## config.mk

```make
export PLATFORM = ihp-sg13g2
export DESIGN_NAME = alu_sequencer
export DESIGN_NICKNAME = d
export VERILOG_FILES = /design/src/rtl/alu_sequencer.sv
export SDC_FILE = /design/constraint.sdc
export NUM_CORES = 1
export LEC_CHECK = 0
export BUFFER_PORTS_ARGS = -buffer_cell sg13g2_buf_2
export CAP_MARGIN = 20
export CORE_MARGIN = 20
export CORE_UTILIZATION = 30
export DETAILED_ROUTE_END_ITERATION = 7
export GPL_TIMING_DRIVEN = 0
export PLACE_DENSITY = 0.6
export SYNTH_ARGS = -nofsm -noshare
export SYNTH_HDL_FRONTEND = slang
export SYNTH_SLANG_ARGS = --single-unit
```

## constraint.sdc

```tcl
create_clock -name clock -period 1.4 [get_ports clock]
set_input_delay 0.14 -clock clock [delete_from_list [all_inputs] [get_ports clock]]
set_output_delay 0.14 -clock clock [all_outputs]
set_load 0.01 [all_outputs]
```

## src/rtl/alu_sequencer.sv

```systemverilog
// Control sequencer for the simple CPU datapath: fetches a 9-bit instruction on run
// and steps T0..T3, decoding ALU, register-file and bus-source strobes from (step, IR).
module alu_sequencer #(
  parameter int DATA_WIDTH = 16,
  parameter int IR_WIDTH   = 9
) (
  input  logic                  clock,
  input  logic                  resetn,
  input  logic                  run,
  input  logic [DATA_WIDTH-1:0] din,
  output logic                  ain,
  output logic                  gin,
  output logic                  sub,
  output logic                  gout,
  output logic                  dinout,
  output logic [7:0]            rin,
  output logic [7:0]            rout,
  output logic                  done
);

  typedef enum logic [1:0] {T0, T1, T2, T3} step_e;

  localparam logic [2:0] OP_MV  = 3'b000;
  localparam logic [2:0] OP_MVI = 3'b001;
  localparam logic [2:0] OP_ADD = 3'b010;
  localparam logic [2:0] OP_SUB = 3'b011;

  step_e               step_q, step_d;
  logic [IR_WIDTH-1:0] ir_q, ir_d;
  logic [2:0]          op, rx, ry;

  // Upper din bits only ever carry immediates for the datapath.
  logic unused_din;
  assign unused_din = ^din[DATA_WIDTH-1:IR_WIDTH];

  assign op = ir_q[IR_WIDTH-1 -: 3];
  assign rx = ir_q[IR_WIDTH-4 -: 3];
  assign ry = ir_q[IR_WIDTH-7 -: 3];

  function automatic logic [7:0] onehot(input logic [2:0] idx);
    onehot = 8'b1 << idx;
  endfunction

  always_comb begin
    step_d = step_q;
    ir_d   = ir_q;
    ain    = 1'b0;
    gin    = 1'b0;
    sub    = 1'b0;
    gout   = 1'b0;
    dinout = 1'b0;
    rin    = '0;
    rout   = '0;
    done   = 1'b0;
    case (step_q)
      T0: begin
        if (run) begin
          ir_d   = din[IR_WIDTH-1:0];
          step_d = T1;
        end
      end
      T1: begin
        step_d = T0;
        case (op)
          OP_MV: begin
            rout = onehot(ry);
            rin  = onehot(rx);
            done = 1'b1;
          end
          OP_MVI: begin
            dinout = 1'b1;
            rin    = onehot(rx);
            done   = 1'b1;
          end
          OP_ADD, OP_SUB: begin
            rout   = onehot(rx);
            ain    = 1'b1;
            step_d = T2;
          end
          default: done = 1'b1;
        endcase
      end
      T2: begin
        rout   = onehot(ry);
        gin    = 1'b1;
        sub    = (op == OP_SUB);
        step_d = T3;
      end
      T3: begin
        gout   = 1'b1;
        rin    = onehot(rx);
        done   = 1'b1;
        step_d = T0;
      end
      default: step_d = T0;
    endcase
    // Reset silences every strobe in the same cycle, including an aborted instruction.
    if (!resetn) begin
      ain    = 1'b0;
      gin    = 1'b0;
      sub    = 1'b0;
      gout   = 1'b0;
      dinout = 1'b0;
      rin    = '0;
      rout   = '0;
      done   = 1'b0;
    end
  end

  always_ff @(posedge clock) begin
    if (!resetn) begin
      step_q <= T0;
      ir_q   <= '0;
    end else begin
      step_q <= step_d;
      ir_q   <= ir_d;
    end
  end

endmodule

```

## ihp-sg13g2_excerpts/config.mk

```make
# Excerpt of ihp-sg13g2/config.mk
# The design's config.mk overrides what is set with ?=.
export DONT_USE_CELLS += \
sg13g2_lgcp_1 \
sg13g2_sighold \
sg13g2_slgcp_1 \
sg13g2_dfrbp_2
export CORE_MARGIN ?= 17.5
export PLACE_DENSITY ?= 0.65
export MIN_ROUTING_LAYER    ?= Metal2
export MAX_ROUTING_LAYER    ?= Metal5
```

## ihp-sg13g2_excerpts/tech.lef

```lef
# Excerpt of ihp-sg13g2/lef/sg13g2_tech.lef
LAYER Metal2
  TYPE ROUTING ;
  DIRECTION VERTICAL ;
  PITCH 0.48 ;
  WIDTH 0.20 ;
END Metal2
LAYER Metal3
  TYPE ROUTING ;
  DIRECTION HORIZONTAL ;
  PITCH 0.42 ;
  WIDTH 0.20 ;
END Metal3
LAYER Metal4
  TYPE ROUTING ;
  DIRECTION VERTICAL ;
  PITCH 0.48 ;
  WIDTH 0.20 ;
END Metal4
LAYER Metal5
  TYPE ROUTING ;
  DIRECTION HORIZONTAL ;
  PITCH 0.42 ;
  WIDTH 0.20 ;
END Metal5
# Excerpt of ihp-sg13g2/lef/sg13g2_stdcell.lef
SITE CoreSite
  CLASS CORE ;
  SIZE 0.48 BY 3.78 ;
END CoreSite
```

## ihp-sg13g2_excerpts/setRC.tcl

```tcl
# Excerpt of ihp-sg13g2/setRC.tcl
# kohm/um and pF/um, for estimates until the routed wires are extracted.
set_layer_rc -layer Metal2 -resistance 2.53519E-03 -capacitance 1.69121E-04
set_layer_rc -layer Metal3 -resistance 1.54329E-03 -capacitance 1.82832E-04
set_layer_rc -layer Metal4 -resistance 6.31424E-04 -capacitance 1.66454E-04
set_layer_rc -layer Metal5 -resistance 6.84051E-04 -capacitance 8.57431E-05
set_wire_rc -signal -resistance 2.07259E-03 -capacitance 1.73072E-04
set_wire_rc -clock -resistance 2.48603E-03 -capacitance 1.44812E-04
```

## ihp-sg13g2_excerpts/cells.lib

```liberty
/* Excerpt of the cell library that the flow read, with its values unchanged. It holds, for a
   selection of cell families, the type with the most total area after synthesis of run 1. Some
   cells of the worst setup path after synthesis of run 1 are included. Delay tables are given for
   some arcs of that path. Of an arc's conditions, only those that set its delay on the path are
   kept. The other tables are samples, cut to their first index points. Other cells, attributes and
   tables are omitted. */
/* ihp-sg13g2/lib/sg13g2_stdcell_typ_1p20V_25C.lib */
library (sg13g2_stdcell_typ_1p20V_25C) {
  delay_model : table_lookup;
  capacitive_load_unit (1,pf);
  leakage_power_unit : "1pW";
  time_unit : "1ns";
  voltage_unit : "1V";
  input_threshold_pct_fall : 50;
  input_threshold_pct_rise : 50;
  nom_temperature : 25;
  nom_voltage : 1.2;
  output_threshold_pct_fall : 50;
  output_threshold_pct_rise : 50;
  slew_lower_threshold_pct_fall : 20;
  slew_lower_threshold_pct_rise : 20;
  slew_upper_threshold_pct_fall : 80;
  slew_upper_threshold_pct_rise : 80;
  operating_conditions (sg13g2_stdcell_typ_1p20V_25C) {
    process : 1;
    temperature : 25;
    voltage : 1.2;
  }
  lu_table_template (TIMING_DELAY_7x7ds1) {
    variable_1 : input_net_transition;
    variable_2 : total_output_net_capacitance;
  }
  power_lut_template (passive_POWER_7x1ds1) {
    variable_1 : input_transition_time;
  }
  cell (sg13g2_and2_1) {
    area : 9.072;
    cell_leakage_power : 137.61;
    pin (X) {
      direction : "output";
      function : "(A*B)";
      max_capacitance : 0.3;
    }
    pin (A) {
      direction : "input";
      capacitance : 0.00254256;
    }
    pin (B) {
      direction : "input";
      capacitance : 0.00253612;
    }
  }
  cell (sg13g2_dfrbpq_1) {
    area : 48.9888;
    cell_leakage_power : 510.516;
    pin (Q) {
      direction : "output";
      function : "IQ";
      max_capacitance : 0.3;
    }
    pin (CLK) {
      direction : "input";
      capacitance : 0.00276968;
      internal_power () {
        rise_power (passive_POWER_7x1ds1) {
          index_1 ("0.0186, 0.0966, 0.174");
          values ( \
            "0.0110468, 0.0106605, 0.0106869" \
          );
        }
      }
    }
    pin (D) {
      direction : "input";
      capacitance : 0.00141962;
    }
    pin (RESET_B) {
      direction : "input";
      capacitance : 0.00508666;
    }
    ff (IQ,IQN) {
      clear : "RESET_B'";
      clocked_on : "CLK";
      next_state : "D";
    }
  }
  cell (sg13g2_mux2_1) {
    area : 18.144;
    cell_leakage_power : 246.339;
    pin (X) {
      direction : "output";
      function : "(!S*A0)+(S*A1)";
      max_capacitance : 0.3;
    }
    pin (A0) {
      direction : "input";
      capacitance : 0.00278055;
    }
    pin (A1) {
      direction : "input";
      capacitance : 0.00288461;
    }
    pin (S) {
      direction : "input";
      capacitance : 0.00505031;
    }
  }
  cell (sg13g2_nand3_1) {
    area : 9.072;
    pin (Y) {
      direction : "output";
      function : "!(A*B*C)";
      max_capacitance : 0.3;
      timing () {
        related_pin : "B";
        timing_sense : negative_unate;
        timing_type : combinational;
        cell_fall (TIMING_DELAY_7x7ds1) {
          index_1 ("0.0186, 0.0966, 0.174, 0.3294, 0.6408, 1.263, 2.5074");
          index_2 ("0.001, 0.0234, 0.039, 0.0648, 0.108, 0.18, 0.3");
          values ( \
            "0.0533148, 0.188643, 0.281644, 0.435409, 0.692412, 1.12095, 1.83511", \
            "0.0793009, 0.223065, 0.316535, 0.470481, 0.727995, 1.15692, 1.87092", \
            "0.0964369, 0.254611, 0.349713, 0.504202, 0.761771, 1.19054, 1.9057", \
            "0.119542, 0.308527, 0.411013, 0.569884, 0.82877, 1.25777, 1.97299", \
            "0.151558, 0.395689, 0.514605, 0.689952, 0.960926, 1.39386, 2.10871", \
            "0.19783, 0.52577, 0.675432, 0.886294, 1.19177, 1.65365, 2.38264", \
            "0.268195, 0.709684, 0.911292, 1.18024, 1.55747, 2.09096, 2.88425" \
          );
        }
      }
    }
    pin (A) {
      direction : "input";
      capacitance : 0.00287977;
    }
    pin (B) {
      direction : "input";
      capacitance : 0.00300949;
    }
    pin (C) {
      direction : "input";
      capacitance : 0.00297917;
    }
  }
  cell (sg13g2_nor3_2) {
    area : 16.3296;
    pin (Y) {
      direction : "output";
      function : "!(A+B+C)";
      max_capacitance : 0.6;
      timing () {
        related_pin : "C";
        timing_sense : negative_unate;
        timing_type : combinational;
        cell_rise (TIMING_DELAY_7x7ds1) {
          index_1 ("0.0186, 0.0966, 0.174, 0.3294, 0.6408, 1.263, 2.5074");
          index_2 ("0.001, 0.0468, 0.078, 0.1296, 0.216, 0.36, 0.6");
          values ( \
            "0.0462979, 0.253526, 0.390759, 0.617562, 0.997037, 1.62928, 2.68308", \
            "0.0695274, 0.282839, 0.420789, 0.648393, 1.02916, 1.66096, 2.71514", \
            "0.0837911, 0.313448, 0.451341, 0.678827, 1.05892, 1.69223, 2.74592", \
            "0.103388, 0.372808, 0.514885, 0.74282, 1.1224, 1.75539, 2.80949", \
            "0.131708, 0.469908, 0.631673, 0.872589, 1.25616, 1.88833, 2.94145", \
            "0.171893, 0.606864, 0.806901, 1.08925, 1.50625, 2.1514, 3.20189", \
            "0.229713, 0.794729, 1.05377, 1.40776, 1.91268, 2.63493, 3.73142" \
          );
        }
      }
    }
    pin (A) {
      direction : "input";
      capacitance : 0.00575969;
    }
    pin (B) {
      direction : "input";
      capacitance : 0.0057518;
    }
    pin (C) {
      direction : "input";
      capacitance : 0.00557185;
    }
  }
  cell (sg13g2_o21ai_1) {
    area : 9.072;
    pin (Y) {
      direction : "output";
      function : "!((A1+A2)*B1)";
      max_capacitance : 0.3;
      timing () {
        related_pin : "B1";
        timing_sense : negative_unate;
        timing_type : combinational;
        when : "(!A1 * A2)";
        cell_rise (TIMING_DELAY_7x7ds1) {
          index_1 ("0.0186, 0.0966, 0.174, 0.3294, 0.6408, 1.263, 2.5074");
          index_2 ("0.001, 0.0234, 0.039, 0.0648, 0.108, 0.18, 0.3");
          values ( \
            "0.0262113, 0.103863, 0.156151, 0.242507, 0.386914, 0.627693, 1.0289", \
            "0.049992, 0.147256, 0.200681, 0.287231, 0.43188, 0.672791, 1.0747", \
            "0.0625123, 0.18345, 0.241251, 0.329751, 0.474512, 0.715363, 1.11694", \
            "0.0802571, 0.241576, 0.311932, 0.411152, 0.56194, 0.803997, 1.20556", \
            "0.103777, 0.328262, 0.421662, 0.547293, 0.722422, 0.979961, 1.38616", \
            "0.13537, 0.446501, 0.576663, 0.744918, 0.972709, 1.28196, 1.72688", \
            "0.176977, 0.604649, 0.788552, 1.02673, 1.33513, 1.7471, 2.29607" \
          );
        }
      }
    }
    pin (A1) {
      direction : "input";
      capacitance : 0.00337155;
    }
    pin (A2) {
      direction : "input";
      capacitance : 0.0033406;
    }
    pin (B1) {
      direction : "input";
      capacitance : 0.00320963;
    }
  }
}
```

### Cells and area after synthesis of run 1, for the excerpt's cell types

Cells by type:

| cell | number | total area (sq um) |
|---|---|---|
| dfrbpq_1 | 11 | 538.9 |
| mux2_1 | 9 | 163.3 |
| and2_1 | 12 | 108.9 |
| o21ai_1 | 12 | 108.9 |
| nand3_1 | 4 | 36.3 |
| nor3_2 | 1 | 16.3 |
| other types (18) | 47 | 437.3 |
| all cells | 96 | 1409.8 |

### Worst setup path after synthesis of run 1, arc by arc

Ideal clock, no wire load.

| start of the path | value |
|---|---|
| path type | flip-flop to output port |
| clock arrival at the launching flip-flop | 0.0000 ns |

Arcs:

| cell | pins | transitions | slew at the input (ns) | load capacitance (pF) | cell delay (ns) |
|---|---|---|---|---|---|
| dfrbpq_1 | CLK->Q | rise->rise | 0.0000 | 0.0253 | 0.2176 |
| nand3_1 | B->Y | rise->fall | 0.1106 | 0.0108 | 0.1461 |
| nor3_2 | C->Y | fall->rise | 0.1196 | 0.0224 | 0.1759 |
| nand4_1 | D->Y | rise->fall | 0.1835 | 0.0031 | 0.1459 |
| o21ai_1 | B1->Y | fall->rise | 0.0821 | 0.0100 | 0.0832 |

| end of the path | value |
|---|---|
| data arrival time | 0.7687 ns |
| data required time | 1.2600 ns |
| path slack | 0.4913 ns |

==> results of run 1 <==
==> kinds of logic (layout without fill, tap and decap cells) <==
group                  Yosys count  in the layout  share of synthesized area
flip-flops                      11             11                      0.382
other                            1             11                    0.00515
AO/OA/AOI/OAI                   14             14                     0.0901
buffers and inverters            9             49                     0.0463
AND/OR/NAND/NOR                 52             52                      0.360
multiplexers                     9              9                      0.116
==> how the worst min path moves through the flow <==
stage / from / end / depth (start not counted)
2_1_floorplan: run / step_q[0] / 2
3_3_place_gp: run / step_q[0] / 3
3_5_place_dp: run / step_q[0] / 3
4_1_cts: run / step_q[0] / 3
5_1_grt: run / step_q[0] / 3
6_report: run / step_q[0] / 3
==> power groups by stage <==
stage,registers [uW],clock network (uW),logic [uW]
after floorplan,463,0,65.7
after global placement,467,0,89.0
after detailed placement,468,0,94.1
after CTS,459,119,94.5
after global routing,462,136,105
final,461,113,94.0
==> cell usage after synthesis <==
cell type  instances
and2_1            12
o21ai_1           12
dfrbpq_1          11
mux2_1             9
nand2_1            7
nor2b_1            7
nor2_1             6
inv_1              5
nand2b_1           4
nand3_1            4
nand4_1            3
a21oi_1            2
and4_1             2
nor4_2             2
buf_1              1
buf_2              1
buf_4              1
inv_2              1
nand2b_2           1
nand3b_1           1
nor3_1             1
nor3_2             1
nor4_1             1
tiehi              1
==> sequential cells by signal (all words and copies together) (netlist names) <==
| signal | cells |
|---|---|
| ir_q | 9 |
| step_q | 2 |
==> per-layer routing <==
layer	global-route usage	up-vias
Metal2	0.121	321
Metal5	0	-
Metal4	0	0
Metal1	-	427
Metal3	0.0576	8
==> stage by stage <==
| step | total power (uW) | util |
|---|---|---|
| finish | 668 | 0.420 |
| global route | 703 | 0.420 |
| CTS | 673 | 0.419 |
| detailed placement | 562 | 0.412 |
| global placement | 556 | 0.407 |
| floorplan | 529 | - |
==> layout by cell type, fill, tap and decap left out <==
master and instances:
buf_2 37, o21ai_1 12, and2_1 12, tiehi 11, mux2_1 9, dfrbpq_1 9
nand2_1 7, nor2b_1 7, nor2_1 6, inv_1 6, buf_1 4, nand3_1 4
nand2b_1 4, nand4_1 3, and4_1 2, nor4_2 2, a21oi_1 2, dfrbpq_2 2
inv_2 1, nor3_2 1, nand2b_2 1, nand3b_1 1, nor4_1 1, nor3_1 1
buf_4 1
==> area by class of cell <==
type	count	area (sq um)
inverter	6	34.5
clock buffer	3	27.2
fill	296	2540
tie	11	79.8
clock inverter	1	5.44
sequential	11	543
buffer	3	30.8
timing repair buffer	36	321
multi-input combinational	75	798
==> worst max-delay path, delay by kind of cell, from the launching register on <==
kind            cells  cell delay [ns]
compound gates      1             0.06
flops               1             0.25
simple gates        3             0.52
buf+inv             1             0.11
==> results.md, run 1 <==
* Worst slack, placed at 0.259 ns
* RSZ-0062 raised after global routing: false
* I/O Pins at 41
* Distinct cells, synth at 24
* Routed wl Metal3 at 1330 um
* Maximum VDD drop at 3.87 mV
* Mapped Cells at 96
* RD Place Congestion at 0.529
* CTS Sinks at 11
* Vias per inst at 5.18
* Setup crit start kind: flip-flop
* Clk Latency, worst-skew pair at 0.17 ns
* Die area at 11800 sq um
* Vias in the first global route at 838
* Crit Path Category: reg2out
* Placed instance count at 142
* Routed length per placed instance at 23.5 um
* Diodes inserted at 0
* Final Cell Area at 1840 sq um
* Nets at 166
* Syn-to-layout area delta at 30.5%
* Initial DRT Pass Iterations at 4
* RR Endpoint: ir_q[3]
* Uppermost routed layer: Metal4
* Die height at 109 um
* Final Hold Slack at 0.146 ns
* Final worst slack at 0.142 ns
* Max Cap Viol at 0
* Post-synthesis sequential area ratio at 0.382
* Worst-path clk slew at 0.07 ns
* Row count at 17
* CTS Hold Bufs at 0
* Worst-Margin Slew at 0.242 ns
* Post-synth top area share at 0.382
* Switching Fraction at 0.190
* Mapped Area at 1410 sq um
* 1st-iter DRT viols at 30
* GRT Overall Usage at 0.0424
* CTS tree: done
* Final non-filler cell total at 146
* Final WL at 3430 um
* Syn Area/Cell at 14.7 sq um
* Die outline width at 109 um
* Status: completed
* Synth warnings at 1
* Max stage delay on crit path at 0.25 ns
* Crit-path cells: nand3_1 -> nor3_2 -> nand4_1 -> o21ai_1 -> buf_2
* Cell area after placement at 1800 sq um
* DRC at 0
* Arr. time, crit path at 1.12 ns
* # setup viols final at 0
* Total power divided by cell area at 363 nW/um^2
* Final Skew at 0.0108 ns
* First-pass GRT wire length at 5510 um
* Clock share of power at 0.169
* Postcts setup bufs at 0
* Share of cells above drive strength 1 at 0.308
* Post-cts repair resize count at 0
* Tap Cells at 0
* Routed vias at 756
* Fin crit period at 1.26 ns
* Yosys reg bits at 11
* CP required at 1.26 ns
* CP endpoint: rout[7]
* H-tree depth at 1
* Largest net degree at the start of global routing at 9
* Post-detail-place hpwl at 2890 um
* Hold Crit Class: in2reg
* Slowest-stage cell, CP: dfrbpq_2
* Internal at 541 uW
* Total net switching power at 127 uW
* Max-fanout violation count at 0
* Flop pwr share at 0.690
* Metal2 wire length at 2060 um
* Combinational group share of total power at 0.141
* Fmax at 795 MHz
* CTS buffer count at 3
* Worst R2R Start: step_q[0]
* Root Driver: buf_2
* PortBufs at 33
* CP Launch Point: step_q[0]
* Antenna Nets Post-Route at 0
* Tcrit/Tclk final at 0.899
* Max_slew headroom at 0.904
* Dominant cell type by area after synthesis: dfrbpq_1
* Initial core utilization at 0.322
* P_leak at 0.164 uW
* Metal4 Routed Length at 28 um
* Crit path max fanout at 8
* Core ar. at 4380 sq um
* Flop-to-flop setup slack at 0.29 ns
* Grt ovf at 0
* Final Slew Violations at 0
* Initial antenna violation count at 0
* Reg2Reg Depth at 5
* Synth area leaders: dfrbpq_1 (38%), mux2_1 (12%), and2_1 (7.7%), o21ai_1 (7.7%), nor2b_1 (4.5%)
* Setup crit end kind: primary output
* Clk buf depth at 2
* Count of final hold-check violations at 0
* Final setup TNS at 0 ns
Note: power is estimated with default switching activity, not from simulation.
==> run 2, diff against run 1 <==
- GPL_TIMING_DRIVEN: 0 -> unset
==> run 2 against run 1 <==
Effect of this change: critical endpoint is now rout[6]; worst hold slack worse by 0.0080 ns; sequential cell count unchanged; design area down 0.39%; clock skew down 0.0055 ns.
==> results.md, run 2 (synthesis results as in run 1) <==
* Reg2Reg Depth at 4
* Hold_sp: run
* Antenna Nets Post-Route at 0
* Max stage delay on crit path at 0.26 ns
* Hold Crit Class: in2reg
* Most flop-heavy register: ir_q
* WHS Path Cells at 3
* Slowest-stage cell, CP: dfrbpq_1
* Share of cells above drive strength 1 at 0.295
* Setup crit end kind: primary output
* Die area at 11800 sq um
* Status: completed
* Commonest non-fill, non-tap cell in the layout: buf_2
* Clk buf depth at 2
* Post-detail-place hpwl at 2760 um
* Syn-to-layout area delta at 30.0%
* CTS Sinks at 11
* Grt ovf at 0
* Crit path max fanout at 6
* Final setup TNS at 0 ns
* Root Driver: buf_2
* Worst-Margin Slew at 0.209 ns
* Total net switching power at 132 uW
* RR Endpoint: ir_q[2]
* Fin crit period at 1.27 ns
* Row count at 17
* Routed length per placed instance at 22.0 um
* Commonest cells after routing, fill and taps aside: buf_2 (36), o21ai_1 (12), and2_1 (12)
* Nets at 166
* RSZ-0062 raised after global routing: false
* Die height at 109 um
* CP Launch Point: ir_q[7]
* Final WL at 3210 um
* Maximum VDD drop at 2.10 mV
* Initial antenna violation count at 0
* Max FFs per register at 9
* # setup viols final at 0
* P_leak at 0.163 uW
* Max_slew headroom at 0.917
* Clock share of power at 0.180
* Die outline width at 109 um
* Internal at 538 uW
* Max Cap Viol at 0
* Count of final hold-check violations at 0
* Crit Path Category: reg2out
* Number of fillers in the final layout at 300
* Setup crit start kind: flip-flop
* Regs by FF count: ir_q (9), step_q (2)
* Final Slew Violations at 0
* Max-fanout violation count at 0
* Final Hold Slack at 0.138 ns
* Combinational group share of total power at 0.134
* Worst R2R Start: step_q[1]
* Initial core utilization at 0.322
* Arr. time, crit path at 1.13 ns
* Crit-path cells: nand3_1 -> nor3_2 -> nand4_1 -> o21ai_1 -> buf_2
* DRC at 0
* Diodes inserted at 0
* CP required at 1.26 ns
* Final Skew at 0.00528 ns
* I/O Pins at 41
* Largest net degree at the start of global routing at 9
* CTS Hold Bufs at 0
* RD Place Congestion at 0.530
* CP delay by family, top: simple AND/OR/NAND/NOR gates
* H-tree depth at 1
* GRT Overall Usage at 0.0401
* Tap Cells at 0
* Crit path buffers/inverters at 1
* Total power divided by cell area at 366 nW/um^2
* CTS tree: done
* Worst-path clk slew at 0.08 ns
* CTS buffer count at 3
* Flop pwr share at 0.686
* Fmax at 786 MHz
* Initial DRT Pass Iterations at 4
* Vias in the first global route at 802
* Tcrit/Tclk final at 0.909
* Vias per inst at 5.09
* Routed vias at 743
* Hold path endpoint: step_q[0]
* Clk Latency, worst-skew pair at 0.17 ns
* Flop-to-flop setup slack at 0.39 ns
* 1st-iter DRT viols at 37
* First-pass GRT wire length at 5130 um
* Switching Fraction at 0.197
* Core ar. at 4380 sq um
* PortBufs at 33
-- run 2: cell types whose count changed in the layout (fill, tap and decap cells not counted) --
cell,before,now
buf_1,4,6
buf_2,37,36
buf_4,1,0
dfrbpq_1,9,10
dfrbpq_2,2,1
nor2_1,6,5
nor2_2,0,1
-- run 2: worst reg2reg max path: cells and delay by family (launching register included) --
| family | cells | stage delay (ns) |
|---|---|---|
| flops | 1 | 0.24 |
| simple gates | 2 | 0.24 |
| buf+inv | 1 | 0.22 |
| mux | 1 | 0.21 |
-- run 2: final cells by class --
cell class | count | area, sq um | area share
clock buffers | 3 | 27.2 | 0.0149
clock inverters | 1 | 5.44 | 0.00297
inverters | 6 | 34.5 | 0.0188
multi-input cells | 75 | 802 | 0.438
flip-flops and latches | 11 | 541 | 0.295
tie cells | 11 | 79.8 | 0.0436
repair buffers | 39 | 343 | 0.187
-- run 2: what timing repair did --
item                       in CTS  in global routing
gates resized for setup         0                  2
setup buffers                   0                  1
setup endpoints to repair       0                  2
-- run 2: per-stage QoR --
stage / power (uW) / util / cells / setup WS, ns / instance area (sq um)
floorplan: 529 / - / 106 / 0.491 / 1480
global placement: 555 / 0.408 / 141 / 0.329 / 1790
detailed placement: 558 / 0.408 / 141 / 0.300 / 1790
CTS: 672 / 0.415 / 145 / 0.0969 / 1820
global route: 699 / 0.418 / 146 / 0.0149 / 1830
finish: 670 / 0.418 / 146 / 0.128 / 1830
-- run 2: routing by layer --
layer   track usage  routed length (um)
Metal5            0                   0
Metal4            0                  43
Metal3       0.0565                1250
Metal2        0.111                1920
-- run 2: worst max-delay path by stage --
stage          endpoint  depth (start not counted)
2_1_floorplan   rout[6]                          4
3_3_place_gp    rout[6]                          5
3_5_place_dp    rout[6]                          5
4_1_cts         rout[6]                          5
5_1_grt         rout[6]                          5
6_report        rout[6]                          5
-- run 2: power by group through the flow --
stage / combinational, uW / clock, uW / sequential (uW)
after floorplan: 65.7 / 0 / 463
after global placement: 88.0 / 0 / 467
after detailed placement: 89.8 / 0 / 468
after CTS: 90.1 / 123 / 459
after global routing: 99.9 / 137 / 461
final: 89.8 / 120 / 460
==> run 3, diff against run 2 <==
- ABC_AREA: unset -> 1
==> run 3 against run 2 <==
Effect of this change: combinational power increased by 5.0%; power is 1.6% higher; synthesized cell count increased by 27%; die area increased by 0.98%; sequential power rose by 2%; clock power hardly changed; sequential share of layout area shrank 0.24 points; largest power group unchanged.
==> results.md, run 3 <==
* GRT Overall Usage at 0.0415
* Reg2Reg Depth at 4
* Max_slew headroom at 0.869
* Post-detail-place hpwl at 2840 um
* Yosys reg bits at 11
* Vias in the first global route at 917
* Final Skew at 0.00445 ns
* Routed length per placed instance at 19.7 um
* Routed vias at 856
* Share of cells above drive strength 1 at 0.240
* Final Slew Violations at 0
* Grt ovf at 0
* Cell area after placement at 1800 sq um
* Final setup TNS at 0 ns
* Most flop-heavy register: ir_q
* Count of final hold-check violations at 0
* Core ar. at 4410 sq um
* Distinct cells, synth at 19
* Setup crit end kind: primary output
* Most used DFF post-synth: dfrbpq_1
* Flop-to-flop setup slack at 0.44 ns
* RSZ-0062 raised after global routing: false
* Hold path endpoint: step_q[0]
* CTS tree: done
* Final Cell Area at 1840 sq um
* Fin crit period at 1.23 ns
* Max FFs per register at 9
* Antenna Nets Post-Route at 0
* # setup viols final at 0
* Commonest non-fill, non-tap cell in the layout: buf_2
* Clock share of power at 0.176
* Die area at 11900 sq um
* Final worst slack at 0.174 ns
* Dominant cell type by area after synthesis: dfrbpq_1
* Die height at 109 um
* Row count at 17
* Synth warnings at 1
* CP required at 1.26 ns
* Post-synth top area share at 0.376
* Total net switching power at 147 uW
* Main combinational cell family by area after synthesis: simple AND/OR/NAND/NOR gates
* Post-synthesis simple-gate area fraction at 0.522
* Largest net degree at the start of global routing at 9
* Most instantiated cells after synthesis: nand2_1 (26), nor3_1 (26), nor2_1 (23)
* CTS buffer count at 3
* Worst R2R Start: step_q[1]
* Synth area leaders: dfrbpq_1 (38%), nor3_1 (16%), nand2_1 (13%), nor2_1 (12%), nor2b_1 (5.1%)
* Crit-path cells: nand2_1 -> inv_1 -> and2_1 -> buf_1 -> nand2_1 -> nand2_1 -> buf_2
* WHS Path Cells at 3
* Mux share of post-synthesis cell area at 0
* Max Cap Viol at 0
* Slowest-stage cell, CP: dfrbpq_1
* Tap Cells at 0
* Root Driver: buf_2
* Hold Crit Class: in2reg
* Final WL at 3370 um
* Diodes inserted at 0
* Maximum VDD drop at 3.66 mV
* Compound-gate portion of the synthesized area at 0.0127
* Nets at 191
* Max-fanout violation count at 0
* Initial DRT Pass Iterations at 4
* Switching Fraction at 0.216
* Combinational group share of total power at 0.138
* Critical Path Most Common Cell: nand2_1
* Flop pwr share at 0.686
* I/O Pins at 41
* Regs by FF count: ir_q (9), step_q (2)
* CTS Sinks at 11
* Worst slack, placed at 0.333 ns
* Syn Area/Cell at 11.7 sq um
* RR Endpoint: ir_q[0]
* First-pass GRT wire length at 5490 um
* Post-synthesis sequential area ratio at 0.376
* H-tree depth at 1
* Crit Path Category: reg2out
* Hold_sp: resetn
* Area of the multi-input gates at 773 sq um
* Clk buf depth at 2
* Crit path max fanout at 8
* Mapped Cells at 122
* Number of fillers in the final layout at 311
* PortBufs at 33
* Clk Latency, worst-skew pair at 0.17 ns
* XOR/XNOR share of the synthesized area at 0
* Vias per inst at 5.01
* Commonest cells after routing, fill and taps aside: buf_2 (36), nand2_1 (26), nor3_1 (25)
* Die outline width at 109 um
* 1st-iter DRT viols at 23
* Worst-Margin Slew at 0.329 ns
* Tcrit/Tclk final at 0.876
* FF/Latch Area at 539 sq um
* Internal at 533 uW
* Status: completed
* Setup crit start kind: flip-flop
* Fmax at 815 MHz
* Syn-to-layout area delta at 28.6%
* CTS Hold Bufs at 0
* Initial antenna violation count at 0
* DRC at 0
* Arr. time, crit path at 1.09 ns
* Mapped Area at 1430 sq um
* RD Place Congestion at 0.564
* Max stage delay on crit path at 0.22 ns
* Worst-path clk slew at 0.07 ns
* P_leak at 0.162 uW
* Total power divided by cell area at 370 nW/um^2
* Initial core utilization at 0.325
==> run 3: final cells by class <==
type,instances,share of cell area
inverters,15,0.0483
clock inverters,1,0.00296
tie cells,11,0.0433
clock buffers,3,0.0148
multi-input cells,93,0.420
flip-flops and latches,11,0.293
repair buffers,37,0.178
==> run 3: layer usage <==
metal / wire [um] / vias to the layer above / global-route usage / share of wire
Metal1: - / 481 / - / -
Metal2: 1850 / 373 / 0.111 / 0.55
Metal3: 1510 / 2 / 0.0613 / 0.45
Metal4: 0 / 0 / 0 / 0
Metal5: 0 / - / 0 / 0
==> run 3: per-stage QoR <==
step,std cells,hold WS (ns),utilization,total power (uW)
2_1_floorplan,132,0.226,-,534
3_3_place_gp,167,0.316,0.408,565
3_5_place_dp,167,0.326,0.408,569
4_1_cts,171,0.132,0.416,682
5_1_grt,171,0.133,0.418,712
6_report,171,0.133,0.418,681
==> run 3: power groups by stage <==
| stage | sequential, uW | combinational [uW] | clock [uW] |
|---|---|---|---|
| CTS | 467 | 94.0 | 121 |
| floorplan | 470 | 64.2 | 0 |
| finish | 467 | 94.3 | 120 |
| global route | 469 | 110 | 133 |
| detailed placement | 475 | 93.7 | 0 |
| global placement | 474 | 90.8 | 0 |
==> run 3: worst max path at each step <==
| stage | endpoint | startpoint | cells after the start | slack (ns) |
|---|---|---|---|---|
| after floorplan | rout[0] | step_q[1] | 5 | 0.61 |
| after global placement | rout[2] | step_q[1] | 6 | 0.37 |
| after detailed placement | rout[4] | step_q[1] | 6 | 0.33 |
| after CTS | rout[4] | step_q[1] | 6 | 0.11 |
| after global routing | rout[4] | step_q[0] | 7 | 0.0004 |
| final | rout[4] | step_q[0] | 7 | 0.17 |
==> run 3: worst max-delay path, delay by kind of cell, from the launching register on <==
kind	cells	cell delay, ns
buffers and inverters	3	0.34
flip-flops	1	0.22
AND/OR/NAND/NOR	4	0.36
==> run 3: kinds of logic (layout without fill, tap and decap cells) <==
logic type,Yosys count,after routing
compound gates,2,2
buf+inv,17,56
flops,11,11
other cells,1,11
simple gates,91,91
==> run 3: timing repair <==
action | in CTS | in global routing
resized for setup | 0 | 1
setup endpoints to repair | 0 | 6
setup buffers | 0 | 0
